File: config.mk
export PLATFORM = ihp-sg13g2
export DESIGN_NAME = issue_ctrl
export DESIGN_NICKNAME = d
export VERILOG_FILES = /design/src/rtl/issue_ctrl.sv
export SDC_FILE = /design/constraint.sdc
export NUM_CORES = 1
export LEC_CHECK = 0
export BUFFER_PORTS_ARGS = -buffer_cell sg13g2_buf_2
export CAP_MARGIN = 20
export CORE_ASPECT_RATIO = 1.5
export CORE_MARGIN = 20
export CORE_UTILIZATION = 57
export DETAILED_ROUTE_END_ITERATION = 8
export GPL_TIMING_DRIVEN = 0
export PLACE_DENSITY = 0.84
export SKIP_CTS_REPAIR_TIMING = 1
export SLEW_MARGIN = 20
export SYNTH_ARGS = -nofsm -noshare
export SYNTH_HDL_FRONTEND = slang
export SYNTH_SLANG_ARGS = --single-unit
File: constraint.sdc
create_clock -name clk -period 2.28 [get_ports clk]
set_input_delay 0.456 -clock clk [delete_from_list [all_inputs] [get_ports clk]]
set_output_delay 0.456 -clock clk [all_outputs]
set_load 0.005 [all_outputs]
File: src/rtl/issue_ctrl.sv
// Issue controller: pending-register scoreboard, one output register stage,
// and an RUN/DRAIN/FENCE/TRAP FSM for traps and fences.
// Ports:
//   clk, rst_n                  clock, async active-low reset
//   dec_valid/dec_ready         decode handshake; dec_bundle, dec_rd/rs1/rs2 (+_en)
//   alu_/lsu_/csr_valid/ready   per-unit issue handshakes
//   iss_bundle, iss_rd          registered issued instruction
//   wb_valid, wb_rd             writeback completion
//   trap_valid/cause/ack        trap report; fence_req/done; busy
// Option: ISSUE_WB_BYPASS_EN lets a same-cycle writeback wake a dependent
// instruction (hazard check sees pending with wb_rd already cleared).
module issue_ctrl #(
    parameter int MAX_OUT = 4
) (
    input  logic        clk,
    input  logic        rst_n,
    input  logic        dec_valid,
    output logic        dec_ready,
    input  logic [14:0] dec_bundle,
    input  logic [4:0]  dec_rd,
    input  logic [4:0]  dec_rs1,
    input  logic [4:0]  dec_rs2,
    input  logic        dec_rd_en,
    input  logic        dec_rs1_en,
    input  logic        dec_rs2_en,
    output logic        alu_valid,
    input  logic        alu_ready,
    output logic        lsu_valid,
    input  logic        lsu_ready,
    output logic        csr_valid,
    input  logic        csr_ready,
    output logic [14:0] iss_bundle,
    output logic [4:0]  iss_rd,
    input  logic        wb_valid,
    input  logic [4:0]  wb_rd,
    output logic        trap_valid,
    output logic [1:0]  trap_cause,
    input  logic        trap_ack,
    output logic        fence_req,
    input  logic        fence_done,
    output logic        busy
);

    localparam int CW = 4;

    typedef enum logic [1:0] {
        S_RUN,
        S_DRAIN,
        S_FENCE,
        S_TRAP
    } state_e;

    state_e        state_q;
    logic [31:0]   pend_q, pend_d;
    logic [CW-1:0] cnt_q, cnt_d;
    logic          ov_q;
    logic [14:0]   ob_q;
    logic [4:0]    ord_q;
    logic          tv_q, fr_q;
    logic [1:0]    cause_q;
    logic          op_ill_q, op_ecall_q, op_ebreak_q, op_fi_q;

    logic [31:0]   wb_mask, set_mask, pend_chk;
    logic          is_csr, is_lsu, is_alu;
    logic          fire, wb_ok, rd_wr, cnt_full;
    logic          haz, accept, special, inc;

    // Unit routing: the csr bit wins over the unit field.
    assign is_csr = ob_q[4];
    assign is_lsu = !ob_q[4] && (ob_q[14:13] == 2'd1);
    assign is_alu = !is_csr && !is_lsu;

    assign alu_valid = ov_q && is_alu;
    assign lsu_valid = ov_q && is_lsu;
    assign csr_valid = ov_q && is_csr;

    assign fire = (alu_valid && alu_ready)
               || (lsu_valid && lsu_ready)
               || (csr_valid && csr_ready);

    // A writeback with nothing outstanding is dropped entirely.
    assign wb_ok   = wb_valid && (cnt_q != '0);
    assign wb_mask = wb_ok ? (32'd1 << wb_rd) : 32'd0;

`ifdef ISSUE_WB_BYPASS_EN
    assign pend_chk = pend_q & ~wb_mask;
`else
    assign pend_chk = pend_q;
`endif

    assign rd_wr    = dec_rd_en && (dec_rd != 5'd0);
    assign cnt_full = (cnt_q == CW'(MAX_OUT));

    assign haz = (dec_rs1_en && pend_chk[dec_rs1])
              || (dec_rs2_en && pend_chk[dec_rs2])
              || (dec_rd_en && pend_chk[dec_rd])
              || (rd_wr && cnt_full);

    assign dec_ready = rst_n && (state_q == S_RUN)
                    && (!ov_q || fire) && !haz;

    assign accept  = dec_valid && dec_ready;
    assign special = |dec_bundle[3:0];

    // Trap/fence bundles never reach a unit, so they never claim rd.
    assign inc      = accept && !special && rd_wr;
    assign set_mask = inc ? (32'd1 << dec_rd) : 32'd0;

    // Clear before set: a same-cycle set of the same index wins.
    assign pend_d = ((pend_q & ~wb_mask) | set_mask) & 32'hFFFF_FFFE;

    always_comb begin
        cnt_d = cnt_q;
        if (inc && !wb_ok) begin
            cnt_d = cnt_q + CW'(1);
        end else if (!inc && wb_ok) begin
            cnt_d = cnt_q - CW'(1);
        end
    end

    assign iss_bundle = ob_q;
    assign iss_rd     = ord_q;
    assign trap_valid = tv_q;
    assign trap_cause = cause_q;
    assign fence_req  = fr_q;
    assign busy = (state_q != S_RUN) || (cnt_q != '0) || ov_q;

    always_ff @(posedge clk or negedge rst_n) begin
        if (!rst_n) begin
            state_q     <= S_RUN;
            pend_q      <= '0;
            cnt_q       <= '0;
            ov_q        <= 1'b0;
            ob_q        <= '0;
            ord_q       <= '0;
            tv_q        <= 1'b0;
            fr_q        <= 1'b0;
            cause_q     <= '0;
            op_ill_q    <= 1'b0;
            op_ecall_q  <= 1'b0;
            op_ebreak_q <= 1'b0;
            op_fi_q     <= 1'b0;
        end else begin
            pend_q <= pend_d;
            cnt_q  <= cnt_d;

            if (accept && !special) begin
                ov_q  <= 1'b1;
                ob_q  <= dec_bundle;
                ord_q <= dec_rd;
            end else if (fire) begin
                ov_q <= 1'b0;
            end

            unique case (state_q)
                S_RUN: begin
                    if (accept && special) begin
                        state_q     <= S_DRAIN;
                        op_ill_q    <= dec_bundle[0];
                        op_ecall_q  <= dec_bundle[2];
                        op_ebreak_q <= dec_bundle[1];
                        op_fi_q     <= dec_bundle[3] && dec_bundle[5];
                    end
                end
                S_DRAIN: begin
                    if ((cnt_q == '0) && !ov_q) begin
                        if (op_ill_q) begin
                            state_q <= S_TRAP;
                            tv_q    <= 1'b1;
                            cause_q <= 2'd0;
                        end else if (op_ecall_q) begin
                            state_q <= S_TRAP;
                            tv_q    <= 1'b1;
                            cause_q <= 2'd1;
                        end else if (op_ebreak_q) begin
                            state_q <= S_TRAP;
                            tv_q    <= 1'b1;
                            cause_q <= 2'd2;
                        end else if (op_fi_q) begin
                            state_q <= S_FENCE;
                            fr_q    <= 1'b1;
                        end else begin
                            state_q <= S_RUN;
                        end
                    end
                end
                S_FENCE: begin
                    if (fence_done) begin
                        state_q <= S_RUN;
                        fr_q    <= 1'b0;
                    end
                end
                S_TRAP: begin
                    if (trap_ack) begin
                        state_q <= S_RUN;
                        tv_q    <= 1'b0;
                    end
                end
                default: state_q <= S_RUN;
            endcase
        end
    end

endmodule

; ---- Yosys cells after proc, flatten, opt, wreduce, memory -nomap -nowiden
; Cells that the tools add are included.
[totals]
register_bits = 66
wordCells = 130
output_inout_bits = 29
input_bits = 47
[classes]
n_reduce_logical = 56
muxes = 37
bitwise = 3
n_addsub = 2
eq_ne = 14
n_shift = 2
magnitude_cmp = 3
[ops]
columns = op, n
row1 = 2-to-1 mux 32 bit, 2
row2 = "left shift 1 x 5 -> 32 bit, first input constant", 2
row3 = bitwise AND 32 bit, 1
row4 = inverter 32 bit, 1
row5 = OR 32 bit, 1
row6 = logical AND 1 bit, 25
row7 = 2-to-1 mux 2 bit, 11
row8 = "less-than comparator 5 x 6 -> 1 bit, second input constant", 3
row9 = 2-to-1 mux 1 bit, 16
row10 = binary-select mux 1 bit (select 5 bit), 3
row11 = "inequality test 2 bit, second input constant", 7
row12 = nonzero test 2 bit, 5
row13 = logical OR 1 bit, 8
row14 = 2-to-1 mux 4 bit, 2
row15 = case mux 2 bit (4 select lines), 1
row16 = AND reduction 4 bit, 2
row17 = logical NOT 1 bit, 7
row18 = AND reduction 7 bit, 1
row19 = nonzero test 5 bit, 1
row20 = "adder 4 x 1 -> 4 bit, second input constant", 1
row21 = "== test 2 x 1 -> 1 bit, second input constant", 2
row22 = "== test 2 bit, second input constant", 2
row23 = "== test 4 x 3 -> 1 bit, second input constant", 1
row24 = logical NOT 4 bit, 1
row25 = other kinds (10), 11

; ---- Depth between registers and ports, before layout
; Gate-level depths: netlist (run 1).
[depth]
word_depth = 18
mapped_depth = 12
ltp_nobuf = 8

; ---- Least setup slack after synthesis (run 1)
; Ideal clock, no wire load.
[synth_path]
path_kind = input -> register
startpoint = input port dec_rd[0]
endpoint = register cnt_q[1]
cell_stages = 10
setup_time_ns = 0.122
path_slack_ns = 0.361
arrival_time_ns = 1.797
required_time_ns = 2.158
path_buffers = 2
path_cell_list = buf_16 > mux4_1 > mux2_1 > nand2b_2 > nand4_1 > a221oi_1 > and4_2 > buf_8 > mux2_1 > mux2_1
[synth_via]
elab_chain_cells = 13
word_cells_on_any_way = 18
classes_between = 3 x mux / 15 x reduce/logical
[synth_lines]
columns = item, line_no
row1 = start: declaration, 20  ; input logic [4:0] dec_rd,
row2 = binary-select mux 1 bit (select 5 bit), 96  ; || (dec_rd_en && pend_chk[dec_rd])
row3 = 2-to-1 mux 1 bit (not written as such), 96
row4 = logical AND 1 bit, 96
row5 = logical OR 1 bit, 96
row6 = logical OR 1 bit, 97  ; || (rd_wr && cnt_full);
row7 = logical NOT 1 bit, 100  ; && (!ov_q || fire) && !haz;
row8 = logical AND 1 bit, 100
row9 = logical AND 1 bit, 102  ; assign accept = dec_valid && dec_ready;
row10 = logical AND 1 bit, 106  ; assign inc = accept && !special && rd_wr;
row11 = logical AND 1 bit (*), 106
row12 = logical NOT 1 bit, 116  ; end else if (!inc && wb_ok) begin
row13 = logical AND 1 bit, 116
row14 = nonzero test 2 bit (no line), n/a
row15 = end signal: assignment, 145  ; cnt_q <= cnt_d;
row16 = end: declaration, 55  ; logic [CW-1:0] cnt_q, cnt_d;
; Every way passes the cells marked *; elsewhere a longest branch is shown, timed or not. The select of a mux whose other input is x is not followed.
; A chain may end at the register's enable or synchronous reset.

; ---- Final worst setup path (run 1)
[layout_path]
startpoint = input port dec_rs1[1]
endpoint = output port dec_ready
[layout_via]
elab_chain_cells = 8
[layout_lines]
columns = item, line_no
row1 = start: declaration, 21  ; input logic [4:0] dec_rs1,
row2 = binary-select mux 1 bit (select 5 bit), 94  ; assign haz = (dec_rs1_en && pend_chk[dec_rs1])
row3 = 2-to-1 mux 1 bit (not written as such), 94
row4 = logical AND 1 bit, 94
row5 = logical OR 1 bit, 95  ; || (dec_rs2_en && pend_chk[dec_rs2])
row6 = logical OR 1 bit, 96
row7 = logical OR 1 bit, 97
row8 = logical NOT 1 bit, 100
row9 = logical AND 1 bit, 100
row10 = end: declaration, 18  ; output logic dec_ready,
; No other way between the ends. The select of a mux whose other input is x is not followed.

==> flow_metrics.env, run 1 <==
export IMPL_fin_cells=523
export IMPL_hp_class="flip-flop to flip-flop"
export IMPL_ff2ff_setup_slack_ps=340
export IMPL_antenna_left=0
export IMPL_fin_setup_tns_ps=0
export IMPL_finalSetupViolations=0
export IMPL_drive_gt1_share_pct=20.3
export IMPL_grt_pass1_vias=3570
export IMPL_taps=0
export IMPL_grt_usage_pct=10.0
export IMPL_yosys_area_top_type="dfrbpq_1"
export IMPL_syn_inst=401
export IMPL_start_util_pct=59.8
export IMPL_fillCellCount=540
export IMPL_ys_warn_count=1
export IMPL_initialDrtViolationCount=383
export IMPL_cts_tree="done"
export IMPL_fin_area_mm2=0.00851
export IMPL_syn_area_per_cell_um2=18.1
export IMPL_cts_root_buf="buf_4"
export IMPL_die_area_mm2=0.0235
export IMPL_pwr_share_comb_pct=18.2
export IMPL_dieWidth_um=132
export IMPL_synth_seq_area_share_pct=44.6
export IMPL_min_period_over_period_pct=97.7
export IMPL_status="finished, violations left"
export IMPL_vias_per_cell=7.11
export IMPL_clockBufferDepth=2
export IMPL_grt_remaining_overflow=0
export IMPL_period_needed_ps=2230
export IMPL_tightest_slew_ps=380
export IMPL_p_switching_uw=723
export IMPL_regArea_mm2=0.00323
export IMPL_pre_cts_ws_ps=-393
export IMPL_p_seq_share_pct=55.0
export IMPL_area_growth_pct=17.4
export IMPL_swShare_pct=21.5
export IMPL_clock_sinks=66
export IMPL_synth_area_mm2=0.00725
export IMPL_critPathCaptureType="output pin"
export IMPL_cts_buffers=17
export IMPL_io_buffers=66
export IMPL_fin_ws_ps=51.5
export IMPL_required_ps=1820
export IMPL_clkPwrFrac_pct=26.8
export IMPL_drv_fanout=1
export IMPL_wire_per_inst_um=32.0
export IMPL_crit_type="input port to output pin"
export IMPL_slew_headroom_pct=84.8
export IMPL_violations="fanout limit"
export IMPL_grt_pass1_wl_um=25300
export IMPL_place_area_mm2=0.00803
export IMPL_antenna_found_initial=0
export IMPL_dp_cells=492
export IMPL_ctsHtreeMaxLevel=4
export IMPL_clk_pin_slew_ps=30
export IMPL_remaining_drc_errors=0
export IMPL_ios=76
export IMPL_ir_drop_mv=2.27
export IMPL_diodes=0
export IMPL_ys_ff_latch=66
export IMPL_hpwl_um=13400
export IMPL_synth_top_area_share_pct=44.6
export IMPL_clock_latency_ps=340
export IMPL_grt_max_degree=17
export IMPL_fmax_ghz=0.449
export IMPL_start_kind="input port"
export IMPL_slew_violations=0
export IMPL_p_int_mw=2.64
export IMPL_drtPass1Iterations=5
export IMPL_die_y_um=178
export IMPL_synth_cell_types=32
export IMPL_crit_fanout=8
export IMPL_fp_coreArea_mm2=0.0121
export IMPL_worstPathArrival_ps=1770
export IMPL_wl_um=16700
export IMPL_synthesis_nets=448
export IMPL_leakage_nw=289
export IMPL_power_density_mw_per_mm2=395
export IMPL_globalplace_congestion=0.535
export IMPL_multi_input_area_mm2=0.00346
export IMPL_rows=35
export IMPL_hold_viol=0
export IMPL_drv_cap=0
export IMPL_vias=3719
export IMPL_synth_area_leaders="dfrbpq_1 (45%), mux4_1 (11%), o21ai_1 (10%)"
export IMPL_nets=558
export IMPL_skew_ps=7.16
logic make-up after synthesis:
family / share of synthesized area, %
AO/OA/AOI/OAI: 12.4
XOR/XNOR: 0.200
buffers and inverters: 7.76
flip-flops: 44.6
multiplexers: 17.8
AND/OR/NAND/NOR: 17.2
path summary, 6_finish.rpt:
| check | from | endpoint | cells after the start |
|---|---|---|---|
| setup / recovery | dec_rs1[1] | dec_ready | 7 |
| hold / removal | iss_bundle[0] | iss_bundle[0] | 1 |
| setup reg to reg | pend_chk[3] | cnt_q[1] | 10 |
| hold reg to reg | iss_bundle[0] | iss_bundle[0] | 1 |
| max in group asynchronous | rst_n | iss_bundle[6] | 5 |
| min in group asynchronous | rst_n | iss_bundle[3] | 3 |
final cells by class:
type	count	share of cell area [%]
clock buffers	17	4.61
clock inverters	14	0.896
inverters	19	1.22
flip-flops and latches	66	38.0
repair buffers	91	9.23
multi-input cells	284	40.7
plain buffers	32	5.39
layout by cell type (no fill, tap or decap), types with 19 or more instances in the layout:
| cell type | count |
|---|---|
| dfrbpq_1 | 66 |
| buf_2 | 71 |
| buf_1 | 39 |
| mux2_1 | 27 |
| nand2_1 | 32 |
| mux4_1 | 21 |
| buf_8 | 20 |
| nand2b_1 | 19 |
| o21ai_1 | 82 |
| inv_1 | 33 |
through the flow:
step	utilization, %	hold WS, ps	power, mW
floorplan	-	262	2.24
global placement	64.7	263	2.42
detailed placement	66.2	264	2.46
CTS	70.1	264	3.36
global route	70.2	262	3.48
finish	70.2	272	3.36
per-layer routing:
layer | global-route usage [%] | vias to the layer above | wire length, um | share of wire [%]
Metal4 | 1.16 | 2 | 1680 | 10
Metal5 | 0 | - | 6 | 0.036
Metal3 | 13.0 | 251 | 6460 | 39
Metal2 | 28.1 | 1724 | 8590 | 51
Metal1 | - | 1742 | - | -
registers in the layout, indices dropped and copies added, names as in the netlist:
signal and count:
trap_cause 2, iss_rd 5, ov_q 1, fence_req 1, op_ill_q 1, op_ecall_q 1, pend_chk 31, state_q 2
cnt_q 4, op_fi_q 1, trap_valid 1, op_ebreak_q 1, iss_bundle 15
Yosys cell counts (all sizes together):
cell type,instances
nor2b,10
and2,10
a21oi,6
nand3b,2
buf,32
xor2,1
nor3,12
mux4,21
or4,1
nand2b,20
o21ai,82
nor2,18
nand4,6
nand3,13
nand2,34
dfrbpq,66
a221oi,6
and4,3
inv,19
a21o,1
mux2,27
and3,1
or2,4
nor4,3
or3,3
power groups by stage:
stage	clock network (mW)	logic (mW)	registers (mW)
global placement	0	0.563	1.86
global route	0.961	0.665	1.86
floorplan	0	0.383	1.85
detailed placement	0	0.601	1.86
finish	0.901	0.611	1.85
CTS	0.909	0.606	1.85
worst max-delay path, stage by stage:
cell and delay, ps:
buf_4 80, buf_1 250, mux4_1 310, mux4_1 190
a221oi_1 240, and2_1 160, buf_2 90
(Power assumes the default switching activity.)
==> run 2, diff against run 1 <==
--- a/config.mk
+++ b/config.mk
@@ -6,9 +6,8 @@
 export NUM_CORES = 1
 export LEC_CHECK = 0
 export BUFFER_PORTS_ARGS = -buffer_cell sg13g2_buf_2
-export CAP_MARGIN = 20
+export CAP_MARGIN = 40
 export CORE_ASPECT_RATIO = 1.5
-export CORE_MARGIN = 20
 export CORE_UTILIZATION = 57
 export DETAILED_ROUTE_END_ITERATION = 8
 export GPL_TIMING_DRIVEN = 0
==> flow_metrics.env, run 2 (synthesized netlist as in run 1, its figures left out) <==
export IMPL_min_period_over_period_pct=95.9
export IMPL_diodes=0
export IMPL_wire_per_inst_um=31.2
export IMPL_grt_pass1_wl_um=24400
export IMPL_drv_fanout=1
export IMPL_antenna_left=0
export IMPL_antenna_found_initial=0
export IMPL_drtPass1Iterations=5
export IMPL_reg2reg_depth=10
export IMPL_die_area_mm2=0.0220
export IMPL_fin_area_mm2=0.00851
export IMPL_taps=0
export IMPL_ctsHtreeMaxLevel=4
export IMPL_hp_class="flip-flop to flip-flop"
export IMPL_area_growth_pct=17.3
export IMPL_crit_fanout=8
export IMPL_die_y_um=173
export IMPL_final_core_utilization_pct=68.2
export IMPL_start_util_pct=58.1
export IMPL_wl_um=16300
export IMPL_required_ps=1820
export IMPL_tightest_slew_ps=324
export IMPL_hpwl_um=13000
export IMPL_io_buffers=66
export IMPL_fp_coreArea_mm2=0.0125
export IMPL_cts_tree="done"
export IMPL_leakage_nw=313
export IMPL_vias_per_cell=7.04
export IMPL_cts_root_buf="buf_4"
export IMPL_initialDrtViolationCount=325
export IMPL_slew_headroom_pct=87.1
export IMPL_fin_setup_tns_ps=0
export IMPL_grt_pass1_vias=3483
export IMPL_crit_type="input port to output pin"
export IMPL_rows=36
export IMPL_dieWidth_um=127
export IMPL_finalSetupViolations=0
export IMPL_status="finished, violations left"
export IMPL_ir_drop_mv=3.09
export IMPL_place_area_mm2=0.00802
export IMPL_grt_max_degree=17
export IMPL_vias=3682
export IMPL_cts_buffers=17
export IMPL_start_kind="input port"
export IMPL_skew_ps=4.30
export IMPL_period_needed_ps=2190
export IMPL_hold_viol=0
export IMPL_nets=558
export IMPL_fmax_ghz=0.458
export IMPL_drive_gt1_share_pct=19.9
export IMPL_grt_usage_pct=10.2
export IMPL_violations="fanout limit"
export IMPL_globalplace_congestion=0.513
export IMPL_p_total_mw=3.36
export IMPL_clk_pin_slew_ps=30
export IMPL_clockBufferDepth=2
export IMPL_slew_violations=0
export IMPL_largest_register_ff_count=31
export IMPL_drv_cap=0
export IMPL_rsz0062_at_grt="no"
export IMPL_critPathCaptureType="output pin"
export IMPL_ios=76
export IMPL_grt_remaining_overflow=0
export IMPL_power_density_mw_per_mm2=395
export IMPL_clock_sinks=66
export IMPL_worstPathArrival_ps=1730
export IMPL_mostFrequentLayoutCell="o21ai_1"
export IMPL_hold_depth=1
export IMPL_layout_common_cells="o21ai_1 (82), buf_2 (69), dfrbpq_1 (66)"
export IMPL_clock_latency_ps=340
export IMPL_remaining_drc_errors=0
## run 2: layout make-up
| class | instances | area (um2) |
|---|---|---|
| Sequential cell | 66 | 3230 |
| Fill cell | 553 | 3970 |
| Clock buffer | 17 | 392 |
| Clock inverter | 14 | 76.2 |
| Multi-Input combinational cell | 284 | 3450 |
| Inverter | 19 | 103 |
| Timing Repair Buffer | 91 | 789 |
| Buffer | 32 | 459 |
## run 2: final timing paths
check	startpoint	end	slack (ps)
max reg2reg	pend_chk[1]	cnt_q[1]	240
min reg2reg	iss_bundle[0]	iss_bundle[0]	270
min in group asynchronous	rst_n	pend_chk[9]	490
max in group asynchronous	rst_n	iss_bundle[14]	1060
max	dec_rs2[2]	dec_ready	90
min	iss_bundle[0]	iss_bundle[0]	270
## run 2: metrics by stage
stage	hold WS, ps	std cells	setup slack (ps)
global route	266	523	26.9
finish	273	523	94.3
CTS	275	522	-68.3
global placement	264	467	-161
detailed placement	266	491	-358
floorplan	262	401	361
## run 2: routing by layer
metal | global-route usage, % | wire length, um
Metal4 | 1.20 | 1470
Metal5 | 0 | 15
Metal2 | 28.8 | 8910
Metal3 | 12.6 | 5940
## run 2: power breakdown
part	total [mW]	switching (mW)	internal [mW]
registers	1.85	0.0610	1.79
logic	0.612	0.311	0.301
clock network	0.901	0.353	0.547
total	3.36	0.726	2.64
## run 2: critical path, stage by stage
cell and delay [ps]:
buf_1 100, buf_1 270, mux4_1 320, nand2_1 50, nand4_1 110, nand4_1 80, and2_1 140, and2_1 110
buf_2 90
==> run 3, diff against run 2 <==
--- a/config.mk
+++ b/config.mk
@@ -11,7 +11,7 @@
 export CORE_UTILIZATION = 57
 export DETAILED_ROUTE_END_ITERATION = 8
 export GPL_TIMING_DRIVEN = 0
-export PLACE_DENSITY = 0.84
+export PLACE_DENSITY = 0.78
 export SKIP_CTS_REPAIR_TIMING = 1
 export SLEW_MARGIN = 20
 export SYNTH_ARGS = -nofsm -noshare
==> flow_metrics.env, run 3 (synthesized netlist as in run 1, its figures left out) <==
export IMPL_vias_per_cell=6.98
export IMPL_nets=559
export IMPL_fillCellCount=601
export IMPL_min_period_over_period_pct=99.0
export IMPL_largest_register_ff_count=31
export IMPL_r2r_start="pend_chk[1]"
export IMPL_crit_family="buffers and inverters"
export IMPL_cp_endpoint="dec_ready"
export IMPL_area_growth_pct=17.4
export IMPL_hpwl_um=12900
export IMPL_initialDrtViolationCount=276
export IMPL_reg2reg_depth=11
export IMPL_diodes=0
export IMPL_startpoint="dec_rd[1]"
export IMPL_wire_per_inst_um=30.8
export IMPL_cts_tree="done"
export IMPL_required_ps=1820
export IMPL_power_density_mw_per_mm2=394
export IMPL_wl_um=16100
export IMPL_pwr_share_comb_pct=18.1
export IMPL_status="finished, violations left"
export IMPL_period_needed_ps=2260
export IMPL_cts_buffers=17
export IMPL_drv_fanout=1
export IMPL_cpPeakStageDelay_ps=290
export IMPL_violations="fanout limit"
export IMPL_drtPass1Iterations=5
export IMPL_ff2ff_setup_slack_ps=280
export IMPL_fp_coreArea_mm2=0.0125
export IMPL_cts_root_buf="buf_4"
export IMPL_finalSetupViolations=0
export IMPL_slew_headroom_pct=85.9
export IMPL_cp_slowest_cell="mux4_1"
export IMPL_drv_cap=0
export IMPL_rows=36
export IMPL_p_switching_uw=712
export IMPL_path_buf_inv=5
export IMPL_fin_ws_ps=23.0
export IMPL_dieWidth_um=127
export IMPL_grt_pass1_wl_um=24700
export IMPL_slew_violations=0
export IMPL_hp_class="flip-flop to flip-flop"
export IMPL_remaining_drc_errors=0
export IMPL_skew_ps=6.36
export IMPL_antenna_left=0
export IMPL_critPathCaptureType="output pin"
export IMPL_final_core_utilization_pct=68.2
export IMPL_clk_pin_slew_ps=30
export IMPL_vias=3657
export IMPL_p_seq_share_pct=55.1
export IMPL_grt_max_degree=17
export IMPL_grt_pass1_vias=3516
export IMPL_layout_common_cells="o21ai_1 (82), buf_2 (73), dfrbpq_1 (66)"
export IMPL_p_int_mw=2.64
export IMPL_clock_latency_ps=330
export IMPL_crit_path_cell_trace="buf_16, buf_16, buf_1, mux4_1, nand2_1, nand4_1, a221oi_1, buf_2, and2_1, buf_2"
export IMPL_rr_endpoint="pend_chk[3]"
export IMPL_grt_usage_pct=10.2
export IMPL_leakage_nw=307
export IMPL_start_util_pct=58.1
export IMPL_antenna_found_initial=0
export IMPL_ctsHtreeMaxLevel=4
export IMPL_crit_fanout=8
export IMPL_grt_remaining_overflow=0
export IMPL_clkPwrFrac_pct=26.8
export IMPL_ir_drop_mv=5.38
export IMPL_hold_viol=0
export IMPL_mostFrequentLayoutCell="o21ai_1"
export IMPL_die_y_um=173
export IMPL_globalplace_congestion=0.535
export IMPL_drive_gt1_share_pct=20.4
export IMPL_clock_sinks=66
export IMPL_tightest_slew_ps=353
export IMPL_fmax_ghz=0.443
export IMPL_swShare_pct=21.2
export IMPL_die_area_mm2=0.0220
export IMPL_crit_type="input port to output pin"
export IMPL_worstPathArrival_ps=1800
export IMPL_io_buffers=66
export IMPL_cp_depth=10
export IMPL_ios=76
export IMPL_start_kind="input port"
export IMPL_pre_cts_ws_ps=-354
export IMPL_clockBufferDepth=2
export IMPL_taps=0
run 3: worst min path at each step:
stage                  startpoint  cells past startpoint  slack [ps]       endpoint
floorplan             op_ebreak_q                      2         260    op_ebreak_q
CTS                    fence_done                      2         270     state_q[1]
global placement    iss_bundle[2]                      1         260  iss_bundle[2]
global route           fence_done                      2         270     state_q[1]
finish              iss_bundle[3]                      1         270  iss_bundle[3]
detailed placement  iss_bundle[3]                      1         270  iss_bundle[3]
run 3: cell type report:
class                           instances  area [um2]  area share [%]
Sequential cell                        66        3230            38.0
Buffer                                 32         459            5.39
Clock buffer                           17         392            4.60
Inverter                               19         103            1.21
Multi-Input combinational cell        284        3450            40.6
Clock inverter                         14        76.2           0.895
Timing Repair Buffer                   92         797            9.36
run 3: metrics by stage:
stage	std cells	power (mW)	hold slack, ps	setup TNS, ps	area (um2)
after floorplan	401	2.24	262	0	7250
after global placement	467	2.42	264	-6450	7850
after detailed placement	492	2.46	266	-7950	8030
after CTS	523	3.35	271	-119	8500
after global routing	524	3.48	271	-8.75	8510
final	524	3.35	272	0	8510
run 3: power groups by stage:
stage	sequential, mW	combinational [mW]	clock [mW]
final	1.85	0.606	0.897
after global routing	1.86	0.665	0.956
after CTS	1.85	0.600	0.907
after detailed placement	1.86	0.594	0
after global placement	1.86	0.564	0
after floorplan	1.85	0.383	0
run 3: metal layers:
layer	up-vias	global-route usage (%)	routed length (um)	part of all wire, %
Metal5	-	0	42	0.26
Metal4	4	1.06	1420	8.8
Metal3	189	13.6	6240	39
Metal2	1723	27.7	8420	52
Metal1	1741	-	-	-
